The PDK used here is IHP SG13G2 with a modified .lib file: the timing, capacitance and power values were changed, while the .lef, .gds and wire RC files are unchanged. All results below are for the modified .lib, and differ from what the original PDK gives.

**config.mk**
```make
export PLATFORM = ihp-sg13g2
export DESIGN_NAME = keypad_scan
export DESIGN_NICKNAME = d
export VERILOG_FILES = /design/src/rtl/keypad_pkg.sv /design/src/rtl/row_sync.sv /design/src/rtl/keypad_scan.sv
export SDC_FILE = /design/constraint.sdc
export NUM_CORES = 1
export LEC_CHECK = 0
export ABC_AREA = 1
export BUFFER_PORTS_ARGS = -buffer_cell sg13g2_buf_2
export CORE_MARGIN = 20
export CORE_UTILIZATION = 60
export DETAILED_ROUTE_END_ITERATION = 8
export GPL_ROUTABILITY_DRIVEN = 0
export HOLD_SLACK_MARGIN = 0.02
export LIB_FILES = /design/modified/sg13g2_stdcell_typ_1p20V_25C.lib
export PLACE_DENSITY_LB_ADDON = 0.2
export SLEW_MARGIN = 30
export SYNTH_ARGS = -nofsm -noshare
export SYNTH_HDL_FRONTEND = slang
export SYNTH_HIERARCHICAL = 1
export SYNTH_SLANG_ARGS = --single-unit
```
**constraint.sdc**
```tcl
create_clock -name clk -period 2.01 [get_ports clk]
set_input_delay 0.402 -clock clk [delete_from_list [all_inputs] [get_ports clk]]
set_output_delay 0.402 -clock clk [all_outputs]
set_load 0.01 [all_outputs]
```
**src/rtl/keypad_pkg.sv**
```systemverilog
// Shared types and constants for the keypad scanner.
package keypad_pkg;

  localparam int unsigned NUM_COLS = 4;
  localparam int unsigned NUM_ROWS = 4;

  typedef enum logic [1:0] {
    ST_IDLE,
    ST_DB_PRESS,
    ST_PRESSED,
    ST_DB_RELEASE
  } state_t;

  typedef enum logic [1:0] {
    RES_NONE,
    RES_SINGLE,
    RES_MULTI
  } scan_res_t;

  // One-cold strobe per column index, same rotation as the display scan.
  localparam logic [3:0] COL_PAT [NUM_COLS] = '{4'b0111, 4'b1011, 4'b1101, 4'b1110};

endpackage

```
**src/rtl/row_sync.sv**
```systemverilog
// Two-flop synchronizer, resets to all-ones (idle level of pulled-up rows).
module row_sync #(
  parameter int unsigned WIDTH = 4
) (
  input  logic             clk,
  input  logic             rst,
  input  logic [WIDTH-1:0] d,
  output logic [WIDTH-1:0] q
);

  logic [WIDTH-1:0] meta_q, meta_d;
  logic [WIDTH-1:0] sync_q, sync_d;

  always_comb begin
    meta_d = d;
    sync_d = meta_q;
  end

  always_ff @(posedge clk or posedge rst) begin
    if (rst) begin
      meta_q <= '1;
      sync_q <= '1;
    end else begin
      meta_q <= meta_d;
      sync_q <= sync_d;
    end
  end

  assign q = sync_q;

endmodule

```
**src/rtl/keypad_scan.sv**
```systemverilog
// 4x4 matrix keypad scanner with per-scan decode and debounce.
module keypad_scan
  import keypad_pkg::*;
#(
  parameter int unsigned SCAN_DIV       = 50000,
  parameter int unsigned DEBOUNCE_SCANS = 4
) (
  input  logic       clk,
  input  logic       rst,
  input  logic [3:0] row_in,
  output logic [3:0] col_out,
  output logic [3:0] key_code,
  output logic       key_valid,
  output logic       key_down
);

  localparam int unsigned DW = $clog2(SCAN_DIV);
  localparam int unsigned CW = $clog2(DEBOUNCE_SCANS + 1);
  localparam logic [DW-1:0] DWELL_TC  = DW'(SCAN_DIV - 1);
  localparam logic [CW-1:0] DB_TARGET = CW'(DEBOUNCE_SCANS);
  localparam logic [CW-1:0] CNT_ONE   = CW'(1);

  logic [3:0] row_s;

  row_sync #(.WIDTH(NUM_ROWS)) u_row_sync (
    .clk (clk),
    .rst (rst),
    .d   (row_in),
    .q   (row_s)
  );

  logic [DW-1:0] dwell_q, dwell_d;
  logic [1:0]    col_idx_q, col_idx_d;
  logic [1:0]    acc_cnt_q, acc_cnt_d;
  logic [3:0]    acc_code_q, acc_code_d;

  logic          tc;
  logic          scan_end;
  logic [3:0]    row_low;
  logic [2:0]    col_lows;
  logic [1:0]    row_hit;
  logic [2:0]    lows_sum;
  logic [1:0]    lows_sat;
  logic [3:0]    code_now;
  scan_res_t     scan_res;

  // Dwell counter, column rotation and per-scan low-row accumulation.
  always_comb begin
    tc        = (dwell_q == DWELL_TC);
    scan_end  = tc && (col_idx_q == 2'd3);
    dwell_d   = tc ? '0 : dwell_q + 1'b1;
    col_idx_d = tc ? col_idx_q + 1'b1 : col_idx_q;

    row_low  = ~row_s;
    col_lows = '0;
    row_hit  = '0;
    for (int unsigned b = 0; b < NUM_ROWS; b++) begin
      if (row_low[b]) begin
        col_lows = col_lows + 3'd1;
        row_hit  = 2'(NUM_ROWS - 1 - b);
      end
    end

    // Saturate at 2: anything beyond one low is simply "multi".
    lows_sum = {1'b0, acc_cnt_q} + col_lows;
    lows_sat = (lows_sum >= 3'd2) ? 2'd2 : lows_sum[1:0];
    code_now = (col_lows == 3'd1) ? {row_hit, col_idx_q} : acc_code_q;

    case (lows_sat)
      2'd0:    scan_res = RES_NONE;
      2'd1:    scan_res = RES_SINGLE;
      default: scan_res = RES_MULTI;
    endcase

    acc_cnt_d  = acc_cnt_q;
    acc_code_d = acc_code_q;
    if (tc) begin
      if (scan_end) begin
        acc_cnt_d  = '0;
        acc_code_d = '0;
      end else begin
        acc_cnt_d  = lows_sat;
        acc_code_d = code_now;
      end
    end
  end

  always_ff @(posedge clk or posedge rst) begin
    if (rst) begin
      dwell_q    <= '0;
      col_idx_q  <= '0;
      acc_cnt_q  <= '0;
      acc_code_q <= '0;
    end else begin
      dwell_q    <= dwell_d;
      col_idx_q  <= col_idx_d;
      acc_cnt_q  <= acc_cnt_d;
      acc_code_q <= acc_code_d;
    end
  end

  state_t        state_q, state_d;
  logic [3:0]    cand_q, cand_d;
  logic [CW-1:0] cnt_q, cnt_d;
  logic [CW-1:0] cnt_inc;
  logic [3:0]    key_code_q, key_code_d;
  logic          key_valid_q, key_valid_d;
  logic          key_down_q, key_down_d;

  // Debounce FSM, advancing only on the scan-end cycle.
  always_comb begin
    state_d     = state_q;
    cand_d      = cand_q;
    cnt_d       = cnt_q;
    cnt_inc     = cnt_q + 1'b1;
    key_code_d  = key_code_q;
    key_valid_d = 1'b0;
    key_down_d  = key_down_q;

    if (scan_end) begin
      case (state_q)
        ST_IDLE: begin
          if (scan_res == RES_SINGLE) begin
            cand_d = code_now;
            cnt_d  = CNT_ONE;
            if (DEBOUNCE_SCANS == 1) begin
              key_code_d  = code_now;
              key_valid_d = 1'b1;
              key_down_d  = 1'b1;
              state_d     = ST_PRESSED;
            end else begin
              state_d = ST_DB_PRESS;
            end
          end
        end
        ST_DB_PRESS: begin
          if (scan_res == RES_SINGLE && code_now == cand_q) begin
            cnt_d = cnt_inc;
            if (cnt_inc == DB_TARGET) begin
              key_code_d  = cand_q;
              key_valid_d = 1'b1;
              key_down_d  = 1'b1;
              state_d     = ST_PRESSED;
            end
          end else if (scan_res == RES_SINGLE) begin
            cand_d = code_now;
            cnt_d  = CNT_ONE;
          end else begin
            state_d = ST_IDLE;
          end
        end
        ST_PRESSED: begin
          if (scan_res == RES_NONE) begin
            cnt_d = CNT_ONE;
            if (DEBOUNCE_SCANS == 1) begin
              key_down_d = 1'b0;
              state_d    = ST_IDLE;
            end else begin
              state_d = ST_DB_RELEASE;
            end
          end
        end
        ST_DB_RELEASE: begin
          if (scan_res == RES_NONE) begin
            cnt_d = cnt_inc;
            if (cnt_inc == DB_TARGET) begin
              key_down_d = 1'b0;
              state_d    = ST_IDLE;
            end
          end else begin
            state_d = ST_PRESSED;
          end
        end
        default: state_d = ST_IDLE;
      endcase
    end
  end

  always_ff @(posedge clk or posedge rst) begin
    if (rst) begin
      state_q     <= ST_IDLE;
      cand_q      <= '0;
      cnt_q       <= '0;
      key_code_q  <= '0;
      key_valid_q <= 1'b0;
      key_down_q  <= 1'b0;
    end else begin
      state_q     <= state_d;
      cand_q      <= cand_d;
      cnt_q       <= cnt_d;
      key_code_q  <= key_code_d;
      key_valid_q <= key_valid_d;
      key_down_q  <= key_down_d;
    end
  end

  assign col_out   = COL_PAT[col_idx_q];
  assign key_code  = key_code_q;
  assign key_valid = key_valid_q;
  assign key_down  = key_down_q;

endmodule

```
**ihp-sg13g2_excerpts/config.mk**
```make
# Some lines of ihp-sg13g2/config.mk
# The design's config.mk overrides what is set with ?=.
export DONT_USE_CELLS += \
sg13g2_lgcp_1 \
sg13g2_sighold \
sg13g2_slgcp_1 \
sg13g2_dfrbp_2
export IO_PLACER_V ?= Metal2
export IO_PLACER_H ?= Metal3
export MIN_ROUTING_LAYER    ?= Metal2
export MAX_ROUTING_LAYER    ?= Metal5
```
**ihp-sg13g2_excerpts/tech.lef**
```lef
# Some lines of ihp-sg13g2/lef/sg13g2_tech.lef
LAYER Metal1
  TYPE ROUTING ;
  DIRECTION HORIZONTAL ;
  PITCH 0.42 ;
  WIDTH 0.16 ;
END Metal1
LAYER Metal2
  TYPE ROUTING ;
  DIRECTION VERTICAL ;
  PITCH 0.48 ;
  WIDTH 0.20 ;
END Metal2
LAYER Metal3
  TYPE ROUTING ;
  DIRECTION HORIZONTAL ;
  PITCH 0.42 ;
  WIDTH 0.20 ;
END Metal3
LAYER Metal4
  TYPE ROUTING ;
  DIRECTION VERTICAL ;
  PITCH 0.48 ;
  WIDTH 0.20 ;
END Metal4
LAYER Metal5
  TYPE ROUTING ;
  DIRECTION HORIZONTAL ;
  PITCH 0.42 ;
  WIDTH 0.20 ;
END Metal5
# Some lines of ihp-sg13g2/lef/sg13g2_stdcell.lef
SITE CoreSite
  CLASS CORE ;
  SIZE 0.48 BY 3.78 ;
END CoreSite
```
**ihp-sg13g2_excerpts/setRC.tcl**
```tcl
# Some lines of ihp-sg13g2/setRC.tcl
# Resistance in kohm and capacitance in pF, per um of wire. Final timing uses extracted values instead.
set_layer_rc -layer Metal2 -resistance 2.53519E-03 -capacitance 1.69121E-04
set_layer_rc -layer Metal3 -resistance 1.54329E-03 -capacitance 1.82832E-04
set_layer_rc -layer Metal4 -resistance 6.31424E-04 -capacitance 1.66454E-04
set_layer_rc -layer Metal5 -resistance 6.84051E-04 -capacitance 8.57431E-05
set_wire_rc -signal -resistance 2.07259E-03 -capacitance 1.73072E-04
set_wire_rc -clock -resistance 2.48603E-03 -capacitance 1.44812E-04
```
**ihp-sg13g2_excerpts/modified/cells.lib**
```liberty
/* modified .lib (not the original values) */
/* An excerpt, not the whole library; the values are the modified ones that the flow read. Cells:
   for some kinds of gate, the type with the most instances after synthesis of the first run. Some
   cells of the worst setup path after synthesis of the first run are included. Delay tables are
   given for some arcs of that path, cut to the rows and columns near its slews and loads. The other
   tables are samples, cut to their first index points. Everything else is left out. */
/* /design/modified/sg13g2_stdcell_typ_1p20V_25C.lib (modified) */
library (sg13g2_stdcell_typ_1p20V_25C) {
  delay_model : table_lookup;
  capacitive_load_unit (1,pf);
  leakage_power_unit : "1pW";
  time_unit : "1ns";
  voltage_unit : "1V";
  input_threshold_pct_fall : 50;
  input_threshold_pct_rise : 50;
  nom_voltage : 1.2;
  output_threshold_pct_fall : 50;
  output_threshold_pct_rise : 50;
  slew_lower_threshold_pct_fall : 20;
  slew_lower_threshold_pct_rise : 20;
  slew_upper_threshold_pct_fall : 80;
  slew_upper_threshold_pct_rise : 80;
  power_lut_template (POWER_7x7ds1) {
    variable_1 : input_transition_time;
    variable_2 : total_output_net_capacitance;
  }
  lu_table_template (TIMING_DELAY_7x7ds1) {
    variable_1 : input_net_transition;
    variable_2 : total_output_net_capacitance;
  }
  power_lut_template (passive_POWER_7x1ds1) {
    variable_1 : input_transition_time;
  }
  cell (sg13g2_a21oi_1) {
    area : 9.072;
    cell_leakage_power : 162.557;
    pin (Y) {
      direction : "output";
      function : "!((A1*A2)+B1)";
      max_capacitance : 0.3;
      timing () {
        related_pin : "A1";
        timing_sense : negative_unate;
        timing_type : combinational;
        cell_rise (TIMING_DELAY_7x7ds1) {
          index_1 ("0.0186, 0.0966, 0.174");
          index_2 ("0.001, 0.0234");
          values ( \
            "0.0511321, 0.194786", \
            "0.0791861, 0.230167", \
            "0.0945429, 0.259913" \
          );
        }
      }
    }
    pin (A1) {
      direction : "input";
      capacitance : 0.00370712;
    }
    pin (A2) {
      direction : "input";
      capacitance : 0.00375087;
    }
    pin (B1) {
      direction : "input";
      capacitance : 0.0035403;
    }
  }
  cell (sg13g2_buf_1) {
    area : 7.2576;
    cell_leakage_power : 92.6663;
    pin (X) {
      direction : "output";
      function : "A";
      max_capacitance : 0.3;
      timing () {
        related_pin : "A";
        timing_sense : positive_unate;
        timing_type : combinational;
        cell_rise (TIMING_DELAY_7x7ds1) {
          index_1 ("0.0186, 0.0966");
          index_2 ("0.001, 0.0234");
          values ( \
            "0.0680902, 0.157982", \
            "0.113675, 0.204442" \
          );
        }
      }
    }
    pin (A) {
      direction : "input";
      capacitance : 0.00287451;
    }
  }
  cell (sg13g2_dfrbpq_1) {
    area : 48.9888;
    cell_leakage_power : 510.516;
    pin (Q) {
      direction : "output";
      function : "IQ";
      max_capacitance : 0.3;
      timing () {
        related_pin : "CLK";
        timing_sense : non_unate;
        timing_type : rising_edge;
        cell_rise (TIMING_DELAY_7x7ds1) {
          index_1 ("0.0186, 0.0966, 0.174");
          index_2 ("0.001, 0.0234");
          values ( \
            "0.165691, 0.234849", \
            "0.205516, 0.275284", \
            "0.232725, 0.302365" \
          );
        }
      }
    }
    pin (CLK) {
      direction : "input";
      capacitance : 0.00384986;
      internal_power () {
        rise_power (passive_POWER_7x1ds1) {
          index_1 ("0.0186, 0.0966");
          values ( \
            "0.00596527, 0.00575667" \
          );
        }
      }
    }
    pin (D) {
      direction : "input";
      capacitance : 0.00197327;
    }
    pin (RESET_B) {
      direction : "input";
      capacitance : 0.00707046;
    }
    ff (IQ,IQN) {
      clear : "RESET_B'";
      clocked_on : "CLK";
      next_state : "D";
    }
  }
  cell (sg13g2_inv_1) {
    area : 5.4432;
    cell_leakage_power : 66.7834;
    pin (Y) {
      direction : "output";
      function : "!(A)";
      max_capacitance : 0.3;
      internal_power () {
        related_pin : "A";
        rise_power (POWER_7x7ds1) {
          index_1 ("0.0186, 0.0966");
          index_2 ("0.001, 0.0234");
          values ( \
            "0.0013969, 0.00179633", \
            "0.00139649, 0.00157398" \
          );
        }
      }
    }
    pin (A) {
      direction : "input";
      capacitance : 0.00278143;
    }
  }
  cell (sg13g2_inv_2) {
    area : 7.2576;
    pin (Y) {
      direction : "output";
      function : "!(A)";
      max_capacitance : 0.6;
      timing () {
        related_pin : "A";
        timing_sense : negative_unate;
        timing_type : combinational;
        cell_fall (TIMING_DELAY_7x7ds1) {
          index_1 ("0.0186, 0.0966, 0.174");
          index_2 ("0.001, 0.0468, 0.078");
          values ( \
            "0.0218015, 0.0903003, 0.133757", \
            "0.0431148, 0.147734, 0.19535", \
            "0.0541324, 0.190499, 0.246471" \
          );
        }
      }
    }
    pin (A) {
      direction : "input";
      capacitance : 0.00550463;
    }
  }
  cell (sg13g2_nand2_1) {
    area : 7.2576;
    cell_leakage_power : 64.9965;
    pin (Y) {
      direction : "output";
      function : "!(A*B)";
      max_capacitance : 0.3;
      internal_power () {
        related_pin : "B";
        rise_power (POWER_7x7ds1) {
          index_1 ("0.0186, 0.0966");
          index_2 ("0.001, 0.0234");
          values ( \
            "0.00170715, 0.00183627", \
            "0.00157364, 0.00171714" \
          );
        }
      }
    }
    pin (A) {
      direction : "input";
      capacitance : 0.00392486;
    }
    pin (B) {
      direction : "input";
      capacitance : 0.00405024;
    }
  }
  cell (sg13g2_nand2_2) {
    area : 10.8864;
    pin (Y) {
      direction : "output";
      function : "!(A*B)";
      max_capacitance : 0.6;
      timing () {
        related_pin : "A";
        timing_sense : negative_unate;
        timing_type : combinational;
        cell_fall (TIMING_DELAY_7x7ds1) {
          index_1 ("0.0186, 0.0966, 0.174, 0.3294");
          index_2 ("0.001, 0.0468, 0.078");
          values ( \
            "0.0210968, 0.0976501, 0.148189", \
            "0.0369848, 0.129113, 0.180265", \
            "0.0459491, 0.156441, 0.210731", \
            "0.058015, 0.199437, 0.262903" \
          );
        }
      }
    }
    pin (A) {
      direction : "input";
      capacitance : 0.0076046;
    }
    pin (B) {
      direction : "input";
      capacitance : 0.00776986;
    }
  }
  cell (sg13g2_nor2_1) {
    area : 7.2576;
    cell_leakage_power : 78.7773;
    pin (Y) {
      direction : "output";
      function : "!(A+B)";
      max_capacitance : 0.3;
    }
    pin (A) {
      direction : "input";
      capacitance : 0.00297987;
    }
    pin (B) {
      direction : "input";
      capacitance : 0.00286068;
    }
  }
  cell (sg13g2_nor2b_2) {
    area : 12.7008;
    pin (Y) {
      direction : "output";
      function : "!(A+!B_N)";
      max_capacitance : 0.6;
      timing () {
        related_pin : "A";
        timing_sense : negative_unate;
        timing_type : combinational;
        cell_rise (TIMING_DELAY_7x7ds1) {
          index_1 ("0.0186, 0.0966, 0.174");
          index_2 ("0.001, 0.0468, 0.078");
          values ( \
            "0.0377879, 0.205309, 0.316223", \
            "0.0631055, 0.248759, 0.359845", \
            "0.0758949, 0.290061, 0.402732" \
          );
        }
      }
    }
    pin (A) {
      direction : "input";
      capacitance : 0.00555822;
    }
    pin (B_N) {
      direction : "input";
      capacitance : 0.00262686;
    }
  }
  cell (sg13g2_o21ai_1) {
    area : 9.072;
    cell_leakage_power : 138.038;
    pin (Y) {
      direction : "output";
      function : "!((A1+A2)*B1)";
      max_capacitance : 0.3;
      timing () {
        related_pin : "A1";
        timing_sense : negative_unate;
        timing_type : combinational;
        cell_rise (TIMING_DELAY_7x7ds1) {
          index_1 ("0.0186, 0.0966, 0.174");
          index_2 ("0.001, 0.0234, 0.039");
          values ( \
            "0.0949149, 0.31755, 0.469997", \
            "0.135395, 0.363565, 0.516414", \
            "0.161715, 0.402946, 0.556355" \
          );
        }
      }
    }
    pin (A1) {
      direction : "input";
      capacitance : 0.00323669;
    }
    pin (A2) {
      direction : "input";
      capacitance : 0.00320698;
    }
    pin (B1) {
      direction : "input";
      capacitance : 0.00308124;
    }
  }
  cell (sg13g2_or2_1) {
    area : 9.072;
    cell_leakage_power : 196.47;
    pin (X) {
      direction : "output";
      function : "(A+B)";
      max_capacitance : 0.3;
      timing () {
        related_pin : "A";
        timing_sense : positive_unate;
        timing_type : combinational;
        cell_rise (TIMING_DELAY_7x7ds1) {
          index_1 ("0.0186, 0.0966");
          index_2 ("0.001, 0.0234, 0.039");
          values ( \
            "0.0682037, 0.148033, 0.200587", \
            "0.113172, 0.193634, 0.246252" \
          );
        }
      }
    }
    pin (A) {
      direction : "input";
      capacitance : 0.00246875;
    }
    pin (B) {
      direction : "input";
      capacitance : 0.00229712;
    }
  }
  cell (sg13g2_xnor2_1) {
    area : 14.5152;
    cell_leakage_power : 169.447;
    pin (Y) {
      direction : "output";
      function : "!(A^B)";
      max_capacitance : 0.3;
      timing () {
        related_pin : "A";
        timing_sense : non_unate;
        timing_type : combinational;
        cell_rise (TIMING_DELAY_7x7ds1) {
          index_1 ("0.0186, 0.0966, 0.174");
          index_2 ("0.001, 0.0234");
          values ( \
            "0.042429, 0.145404", \
            "0.0639115, 0.170495", \
            "0.0772568, 0.192166" \
          );
        }
      }
    }
    pin (A) {
      direction : "input";
      capacitance : 0.00820781;
    }
    pin (B) {
      direction : "input";
      capacitance : 0.00742893;
    }
  }
}
```
Results with the modified .lib:
== Use of the excerpt's cells after synthesis of the first run ==
{| class="wikitable"
|+ Cells by type
! cell type !! number !! area (um^2)
|-
| nand2_1 || 84 || 609.6
|-
| dfrbpq_1 || 47 || 2302.5
|-
| inv_1 || 43 || 234.1
|-
| inv_2 || 12 || 87.1
|-
| o21ai_1 || 10 || 90.7
|-
| nor2_1 || 9 || 65.3
|-
| xnor2_1 || 8 || 116.1
|-
| nand2_2 || 8 || 87.1
|-
| nor2b_2 || 3 || 38.1
|-
| a21oi_1 || 3 || 27.2
|-
| or2_1 || 1 || 9.1
|-
| buf_1 || 1 || 7.3
|-
| other types (12) || 83 || 869.1
|-
| total || 312 || 4543.3
|}

== Cell delays on the worst setup path before layout of the first run ==
No wires, ideal clock.

* Kind: reg-to-reg
* Clock arrival at the launching flip-flop: 0.0000 ns

{| class="wikitable"
|+ Arcs
! cell type !! timing arc !! transitions !! slew at the input (ns) !! load (pF) !! cell delay (ns)
|-
| dfrbpq_1 || CLK->Q || rise->rise || 0.0000 || 0.0185 || 0.2102
|-
| nand2_2 || B->Y || rise->fall || 0.0896 || 0.0128 || 0.0638
|-
| nor2b_2 || A->Y || fall->rise || 0.0454 || 0.0154 || 0.1009
|-
| nand2_2 || A->Y || rise->fall || 0.1035 || 0.0147 || 0.0659
|-
| nor2_2 || B->Y || fall->rise || 0.0521 || 0.0184 || 0.1198
|-
| nand2_2 || A->Y || rise->fall || 0.1189 || 0.0092 || 0.0570
|-
| nor2_2 || B->Y || fall->rise || 0.0429 || 0.0184 || 0.1153
|-
| nand2_2 || A->Y || rise->fall || 0.1176 || 0.0090 || 0.0565
|-
| nor2_2 || B->Y || fall->rise || 0.0424 || 0.0106 || 0.0839
|-
| nand2_2 || A->Y || rise->fall || 0.0797 || 0.0166 || 0.0638
|-
| nor2_2 || B->Y || fall->rise || 0.0530 || 0.0154 || 0.1078
|-
| nand2_2 || A->Y || rise->fall || 0.1045 || 0.0128 || 0.0621
|-
| nor2b_2 || A->Y || fall->rise || 0.0484 || 0.0154 || 0.1023
|-
| nand3_1 || A->Y || rise->fall || 0.1044 || 0.0107 || 0.1034
|-
| nand2b_1 || A_N->Y || fall->fall || 0.0924 || 0.0039 || 0.0802
|-
| nand3_1 || A->Y || fall->rise || 0.0314 || 0.0056 || 0.0329
|-
| inv_2 || A->Y || rise->fall || 0.0474 || 0.0020 || 0.0314
|}

* Data arrival time: 1.4574 ns
* Required time: 1.8858 ns
* Path slack: 0.4284 ns

Results with the modified .lib:
==> impl_metrics.toml, run 1 <==
[status]
status = "finished clean"

[detailed_routing]
vias_per_cell = 5.71
wire_per_inst_um = 18.4
drt_first_pass_iters = 4
route.metal4.wl_um = 257
wl_metal2_um = 3380
ant_nets = 0
wl_um = 6380
routed-wl-metal3_um = 2740
num_vias = 1982
drc_errors = 0
drt_iter0_drc = 72

[clocking]
cts_made_buffers = 9
clk_latency_ns = 0.36
cts-hold-fix-buffers = 0
cts_resized = 0
cts_tree = "built"
h-tree-depth = 3
clockRootBuffer = "buf_4"
cts_setup_buffers = 0
clkTransAtPathRegs_ns = 0.07
clkSinkCount = 47
cts_buffer_depth = 2

[finish]
fillers = 358
drive_above_1_share = 0.170
diodes = 0
nets = 354
design_area_sq_um = 4910
area_growth_pct = 8.11

[sta]
fmax_mhz = 569
fin_crit_sh = 0.874
fin_tns_setup_ns = 0
rsz0062_at_grt = "no"
max_slew.worst_pin.slew_ns = 0.381
skew_ns = 0.0105
drv_fanout = 0
slew_headroom = 0.848
hold_viol_final = 0
min_period_ns = 1.76
finalMaxSlewViolations = 0
setup_violations = 0

[worst_setup_path]
crit_family = "simple AND/OR/NAND/NOR gates"
crit_chain = "inv_2, inv_2, nand2b_1, nand2_1, nand2_1, nand2_1, nand2_1, nand3_1, nand2_1, nand2_1, xnor2_1, nand2_1, nand3b_1, nor2_2, nand3_1, inv_1"
critPathMostFrequentCell = "nand2_1"
arrival_ns = 1.98
crit_path_max_incr_delay_ns = 0.20
cp.required_ns = 2.23
r2r_slack_ns = 0.25
cpMaxStageDelayCell = "dfrbpq_1"
worstSetupPathType = "flop to flop"
crit_fanout = 6
crit_path_end_kind = "flop"
critPathBufInv = 3
critPathLaunchType = "flop"

[global_routing]
antenna_found_initial = 0
grt_use_metal3 = 0.0923
busiest_layer = "Metal2"
grt_pass1_vias = 1944
metal2_usage = 0.156
grt_pass1_wl_um = 10800
grt_max_degree = 9
use_metal4 = 0
track_usage = 0.0600
grt_overflow_total = 0

[floorplanning]
core_sq_um = 7190
die_height_um = 127
nWellTaps = 0
start_util = 0.632
fp-row-count = 22
die_x_um = 127
ios = 16
dieArea_sq_um = 16100

[place]
dpl_cell_area_sq_um = 4770
port_buffers = 15
dp.final_hpwl_um = 4980

[synth]
synth_seq_cells = 47
ys_seq_area_frac = 0.507
synth_top_area_share = 0.507
ys_types = 24
synth_area_per_cell_sq_um = 14.6
yosysMostFrequentCell = "nand2_1"
synth_cells = 312
synthTopCellsByCount = "84 x nand2_1, 47 x dfrbpq_1, 43 x inv_1"
synth_area_sq_um = 4540
yosysTopAreaCell = "dfrbpq_1"
synth_nets = 318
synth_flop_cell = "dfrbpq_1"
yosys_warnings = 4
synth_area_leaders = "dfrbpq_1 51%, nand2_1 13%, nand3_1 5.8%"

[pwr]
power_frac_comb = 0.071
clkPwrFrac = 0.345
seqPwrFrac = 0.583
switching_share = 0.259
internal-power_mw = 0.856
power_density_nw_per_um2 = 235
fin_total_pwr_mw = 1.16
p_leak_nw = 173
irDropWorstVdd_mv = 4.01
net-switching-power_mw = 0.300

[run]
cap_viol_max_count = 0

[hold_path]
min_path_type = "input pin to flop"
-- logic make-up (layout without fill, tap and decap cells) --
family / Yosys count / count (layout) / synth area share
xor gates and xnor gates: 14 / 14 / 0.0447
DFF: 47 / 47 / 0.507
AOI/OAI and AO/OA: 14 / 14 / 0.0292
buffers and inverters: 57 / 92 / 0.0763
and+or+nand+nor: 180 / 180 / 0.343
-- path summary, 6_finish.rpt --
check                      cells past startpoint                 start              endpoint
max                                           16       u_row_sync/q[1]             key_valid
min                                            2             row_in[3]  u_row_sync/meta_q[3]
max reg2reg                                   16       u_row_sync/q[1]             key_valid
min reg2reg                                    0  u_row_sync/meta_q[3]       u_row_sync/q[3]
max in group asynchronous                      3                   rst            dwell_q[1]
min in group asynchronous                      2                   rst       u_row_sync/q[3]
-- power groups by stage --
| stage | Clock (mW) | Sequential [mW] | Combinational (mW) |
|---|---|---|---|
| floorplan | 0 | 0.688 | 0.0616 |
| global placement | 0 | 0.687 | 0.0804 |
| detailed placement | 0 | 0.687 | 0.0818 |
| CTS | 0.412 | 0.673 | 0.0821 |
| global route | 0.443 | 0.673 | 0.0927 |
| finish | 0.399 | 0.674 | 0.0825 |
-- cell usage in the layout (no fill, tap or decap), drive strengths merged --
cell / count
nand2b: 12
o21ai: 10
or2: 1
dfrbpq: 47
nand2: 92
nor3: 6
buf: 36
nand3b: 8
xor2: 6
nand4: 10
a21oi: 4
nor4: 3
nand3: 29
nor2: 14
inv: 56
xnor2: 8
nor2b: 5
-- final cells by class --
| class | instances | area [sq um] | area share |
|---|---|---|---|
| clock buffer | 10 | 140 | 0.0284 |
| multi-input combinational | 208 | 1890 | 0.386 |
| timing repair buffer | 26 | 236 | 0.0480 |
| inverter | 56 | 339 | 0.0691 |
| sequential | 47 | 2300 | 0.469 |
-- registers in the layout, summed over array words and instances, names as in the netlist --
name / cells
col_idx_q: 2
cand_q: 4
cnt_q: 3
key_code: 4
acc_cnt_q: 2
key_valid: 1
u_row_sync/meta_q: 4
dwell_q: 16
key_down: 1
acc_code_q: 4
state_q: 2
u_row_sync/q: 4
-- metrics by stage --
stage | hold slack (ns) | std cells | util | setup WS [ns]
after global routing | 0.139 | 347 | 0.684 | 0.0359
final | 0.178 | 347 | 0.684 | 0.254
after floorplan | 0.197 | 312 | - | 0.179
after global placement | 0.197 | 337 | 0.664 | 0.322
after CTS | 0.161 | 347 | 0.684 | 0.257
after detailed placement | 0.198 | 337 | 0.664 | 0.272
-- metal layers --
layer / up-vias / share of wire
Metal5: - / 0
Metal1: 1088 / -
Metal4: 0 / 0.040
Metal2: 843 / 0.53
Metal3: 51 / 0.43
No activity file was read; power rests on OpenSTA's default activity.
==> inputs of run 2 (changes only) <==
- RECOVER_POWER: not set -> 100
Results with the modified .lib:
==> run 2 against run 1 <==
  * Utilization decreased by 0.81 points
  * Power shrank 0.35%
  * Sequential power barely moved
  * Combinational power fell by 3.8%
  * Critical path depth unchanged
  * Critical path type unchanged
  * Largest cell class unchanged
  * Largest power group unchanged
==> impl_metrics.toml, run 2 (synthesis results as in run 1) <==
[status]
status = "finished clean"

[pwr]
p_leak_nw = 173
power_density_nw_per_um2 = 237
clkPwrFrac = 0.346
internal-power_mw = 0.853
switching_share = 0.259
net-switching-power_mw = 0.298
seqPwrFrac = 0.585
fin_total_pwr_mw = 1.15
irDropWorstVdd_mv = 3.96
power_frac_comb = 0.069

[worst_setup_path]
worstSetupPathType = "flop to flop"
crit_chain = "nand2_1, nor2b_2, nand2_1, nor2_2, nand2_2, nor2_2, nand2_2, nor2_2, nand2_2, nor2_2, nand2_2, nor2b_2, nand3_1, nand2_1, nand3_1, inv_2"
crit_path_max_incr_delay_ns = 0.24
rr_startpoint = "dwell_q[0]"
r2r_slack_ns = 0.21
r2r-end = "dwell_q[15]"
cp.required_ns = 2.25
worstRegToRegCells = 16
critPathLaunchType = "flop"
cpMaxStageDelayCell = "dfrbpq_1"
crit_fanout = 4
arrival_ns = 2.04
crit_path_end_kind = "flop"

[global_routing]
track_usage = 0.0600
metal2_usage = 0.156
grt_overflow_total = 0
grt_use_metal3 = 0.0923
grt_pass1_wl_um = 10800
antenna_found_initial = 0
use_metal4 = 0
grt_max_degree = 9
busiest_layer = "Metal2"
grt_pass1_vias = 1944

[detailed_routing]
num_vias = 1975
vias_per_cell = 5.69
wire_per_inst_um = 18.3
wl_um = 6370
ant_nets = 0
drc_errors = 0
drt_first_pass_iters = 4
drt_iter0_drc = 90

[sta]
fin_crit_sh = 0.893
slew_headroom = 0.845
setup_violations = 0
skew_ns = 0.0104
finalMaxSlewViolations = 0
finalWorstSetupSlack_ns = 0.215
rsz0062_at_grt = "no"
fin_tns_setup_ns = 0
min_period_ns = 1.80
max_slew.worst_pin.slew_ns = 0.388
fmax_mhz = 557
drv_fanout = 0
hold_viol_final = 0

[place]
port_buffers = 15
pre_cts_ws_ns = 0.272
dp.final_hpwl_um = 4980

[clocking]
clkSinkCount = 47
clk_latency_ns = 0.36
cts_tree = "built"
clkTransAtPathRegs_ns = 0.07
cts_buffer_depth = 2
cts-hold-fix-buffers = 0
cts_resized = 0
cts_setup_buffers = 0
h-tree-depth = 3
cts_made_buffers = 9
clockRootBuffer = "buf_4"

[finish]
fillers = 373
seqCellArea_sq_um = 2300
nets = 354
final_core_util = 0.676
area_growth_pct = 6.83
multi_input_area_sq_um = 1890
top_register = "dwell_q"
drive_above_1_share = 0.107
diodes = 0
mostFrequentLayoutCell = "nand2_1"
final_cell_mix = "86 x nand2_1, 49 x inv_1, 47 x dfrbpq_1"
largest_reg_flops = 16

[hold_path]
min_path_type = "input pin to flop"
whs_endpoint = "u_row_sync/meta_q[3]"
min_from = "row_in[3]"
hold_path_depth = 2

[floorplanning]
nWellTaps = 0
dieArea_sq_um = 16100
start_util = 0.632
ios = 16
die_x_um = 127
core_sq_um = 7190
fp-row-count = 22
die_height_um = 127

[run]
cap_viol_max_count = 0
==> run 2: changes by cell type in the layout (fill, tap and decap cells not counted), moves of 2 or more <==
cell	change
inv_2	-6
nand2_2	-2
buf_2	-13
nand2_1	+2
inv_1	+6
buf_1	+14
==> run 2: area by class of cell <==
cell class | count | share of cell area
multi-input combinational | 208 | 0.389
timing repair buffer | 26 | 0.0404
sequential | 47 | 0.474
inverter | 56 | 0.0677
clock buffer | 10 | 0.0288
==> run 2: how the worst max path moves through the flow <==
stage	from	endpoint	slack [ns]	depth (start not counted)
6_report	dwell_q[0]	dwell_q[15]	0.21	16
2_1_floorplan	rst	acc_cnt_q[0]	0.18	1
3_3_place_gp	dwell_q[0]	dwell_q[15]	0.32	16
3_5_place_dp	dwell_q[0]	dwell_q[15]	0.27	16
5_1_grt	dwell_q[0]	dwell_q[15]	0.03	16
4_1_cts	dwell_q[0]	dwell_q[15]	0.26	16
==> run 2: routing by layer <==
metal	part of all wire	routed length, um
Metal2	0.54	3410
Metal3	0.43	2750
Metal4	0.032	204
Metal5	0	0
==> run 2: worst max-delay path: cells and delay by family, from the launching register on <==
kind                   cells  cell delay (ns)
AND/OR/NAND/NOR           15             1.42
flip-flops                 1             0.24
buffers and inverters      1             0.04
==> run 2: metrics by stage <==
step                cells  area (sq um)  hold WS, ns
floorplan             312          4540        0.197
global placement      337          4770        0.197
CTS                   347          4910        0.161
finish                347          4850        0.178
detailed placement    337          4770        0.198
global route          347          4850        0.141
==> run 2: power by group through the flow <==
stage	clock, mW	combinational [mW]	sequential [mW]
3_5_place_dp	0	0.0818	0.687
3_3_place_gp	0	0.0804	0.687
2_1_floorplan	0	0.0616	0.688
4_1_cts	0.412	0.0821	0.673
6_report	0.398	0.0794	0.674
5_1_grt	0.443	0.0895	0.673
==> inputs of run 3 (changes only) <==
- BUFFER_PORTS_ARGS: -buffer_cell sg13g2_buf_2 -> not set
- DONT_BUFFER_PORTS: not set -> 1
Results with the modified .lib:
==> run 3 against run 2 <==
  * Non-clock buffer count is 17 lower
  * Largest cell class unchanged
  * Sequential power is essentially flat
  * Global-route usage grew 0.096 points
  * Wire length decreased by 0.17%
  * Critical path type unchanged
  * Sequential share of layout area increased by 1.3 points
==> impl_metrics.toml, run 3 (synthesis results as in run 1) <==
[detailed_routing]
wire_per_inst_um = 19.3
drc_errors = 0
wl_metal2_um = 3340
routed-wl-metal3_um = 2880
wl_um = 6360
drt_first_pass_iters = 4
drt_iter0_drc = 67
ant_nets = 0
route.metal4.wl_um = 135
vias_per_cell = 5.91
num_vias = 1950

[worst_setup_path]
cp.required_ns = 2.25
crit_path_max_incr_delay_ns = 0.24
worstSetupPathType = "flop to flop"
r2r-end = "dwell_q[15]"
r2r_slack_ns = 0.20
rr_startpoint = "dwell_q[0]"
cpMaxStageDelayCell = "dfrbpq_1"
critPathLaunchType = "flop"
crit_fanout = 4
worstRegToRegCells = 16
arrival_ns = 2.06
crit_chain = "nand2_1, nor2b_2, nand2_1, nor2_2, nand2_2, nor2_2, nand2_2, nor2_2, nand2_2, nor2_2, nand2_2, nor2b_2, nand3_1, nand2_1, nand3_1, inv_2"
crit_path_end_kind = "flop"

[sta]
fin_crit_sh = 0.903
slew_headroom = 0.844
skew_ns = 0.00824
min_period_ns = 1.81
fin_tns_setup_ns = 0
fmax_mhz = 551
finalMaxSlewViolations = 0
rsz0062_at_grt = "no"
drv_fanout = 0
max_slew.worst_pin.slew_ns = 0.392
hold_viol_final = 0
setup_violations = 0

[global_routing]
grt_pass1_vias = 1929
grt_max_degree = 9
grt_overflow_total = 0
track_usage = 0.0610
antenna_found_initial = 0
grt_pass1_wl_um = 10900

[status]
status = "finished clean"

[floorplanning]
die_x_um = 127
core_sq_um = 7190
nWellTaps = 0
dieArea_sq_um = 16100
ios = 16
die_height_um = 127
fp-row-count = 22
start_util = 0.632

[finish]
mostFrequentLayoutCell = "nand2_1"
area_growth_pct = 3.95
top_register = "dwell_q"
largest_reg_flops = 16
diodes = 0
fillers = 361
design_area_sq_um = 4720
nets = 337
final_cell_mix = "86 x nand2_1, 49 x inv_1, 47 x dfrbpq_1"
drive_above_1_share = 0.100
multi_input_area_sq_um = 1890
seqCellArea_sq_um = 2300

[clocking]
cts-hold-fix-buffers = 0
clkTransAtPathRegs_ns = 0.07
h-tree-depth = 3
cts_buffer_depth = 2
clockRootBuffer = "buf_4"
clkSinkCount = 47
cts_made_buffers = 9
clk_latency_ns = 0.37
cts_setup_buffers = 0
cts_tree = "built"
cts_resized = 0

[place]
dp.final_hpwl_um = 5010
dpl_cell_area_sq_um = 4610
port_buffers = 0

[hold_path]
hold_path_depth = 1
min_path_type = "input pin to flop"
whs_endpoint = "u_row_sync/meta_q[3]"
min_from = "row_in[3]"

[pwr]
p_leak_nw = 184
irDropWorstVdd_mv = 3.31
power_density_nw_per_um2 = 243
fin_total_pwr_mw = 1.15

[run]
cap_viol_max_count = 0
## run 3: area by class of cell
type,count,area share
Timing Repair Buffer,9,0.0138
Multi-Input combinational cell,208,0.400
Clock buffer,10,0.0296
Inverter,56,0.0695
Sequential cell,47,0.488
## run 3: metrics by stage
step	util	setup WS (ns)	hold slack (ns)	instances
2_1_floorplan	-	0.179	0.197	312
3_3_place_gp	0.641	0.287	0.197	320
3_5_place_dp	0.641	0.258	0.198	320
4_1_cts	0.661	0.238	0.0699	330
5_1_grt	0.657	0.0242	0.0459	330
6_report	0.657	0.195	0.0895	330
## run 3: power breakdown
group	internal, mW	switching (mW)
registers	0.673	0.00125
clock network	0.160	0.237
logic	0.0182	0.0577
total	0.851	0.296
## run 3: worst max path at each step
stage / startpoint / endpoint / slack (ns) / depth (start not counted)
2_1_floorplan: rst / acc_cnt_q[0] / 0.18 / 1
3_3_place_gp: u_row_sync/q[1] / key_code[0] / 0.29 / 16
3_5_place_dp: u_row_sync/q[1] / key_code[2] / 0.26 / 16
4_1_cts: u_row_sync/q[1] / key_code[2] / 0.24 / 16
5_1_grt: u_row_sync/q[1] / key_valid / 0.02 / 16
6_report: dwell_q[0] / dwell_q[15] / 0.20 / 16
## run 3: layer usage
layer | vias to the layer above | global-route usage | part of all wire
Metal1 | 1050 | - | -
Metal2 | 874 | 0.159 | 0.53
Metal3 | 26 | 0.0932 | 0.45
Metal4 | 0 | 0 | 0.021
Metal5 | - | 0 | 0
## run 3: critical path, delay by kind of cell (launching register included)
family	cells	cell delay (ns)
buffers and inverters	1	0.04
AND/OR/NAND/NOR	15	1.42
flip-flops	1	0.24
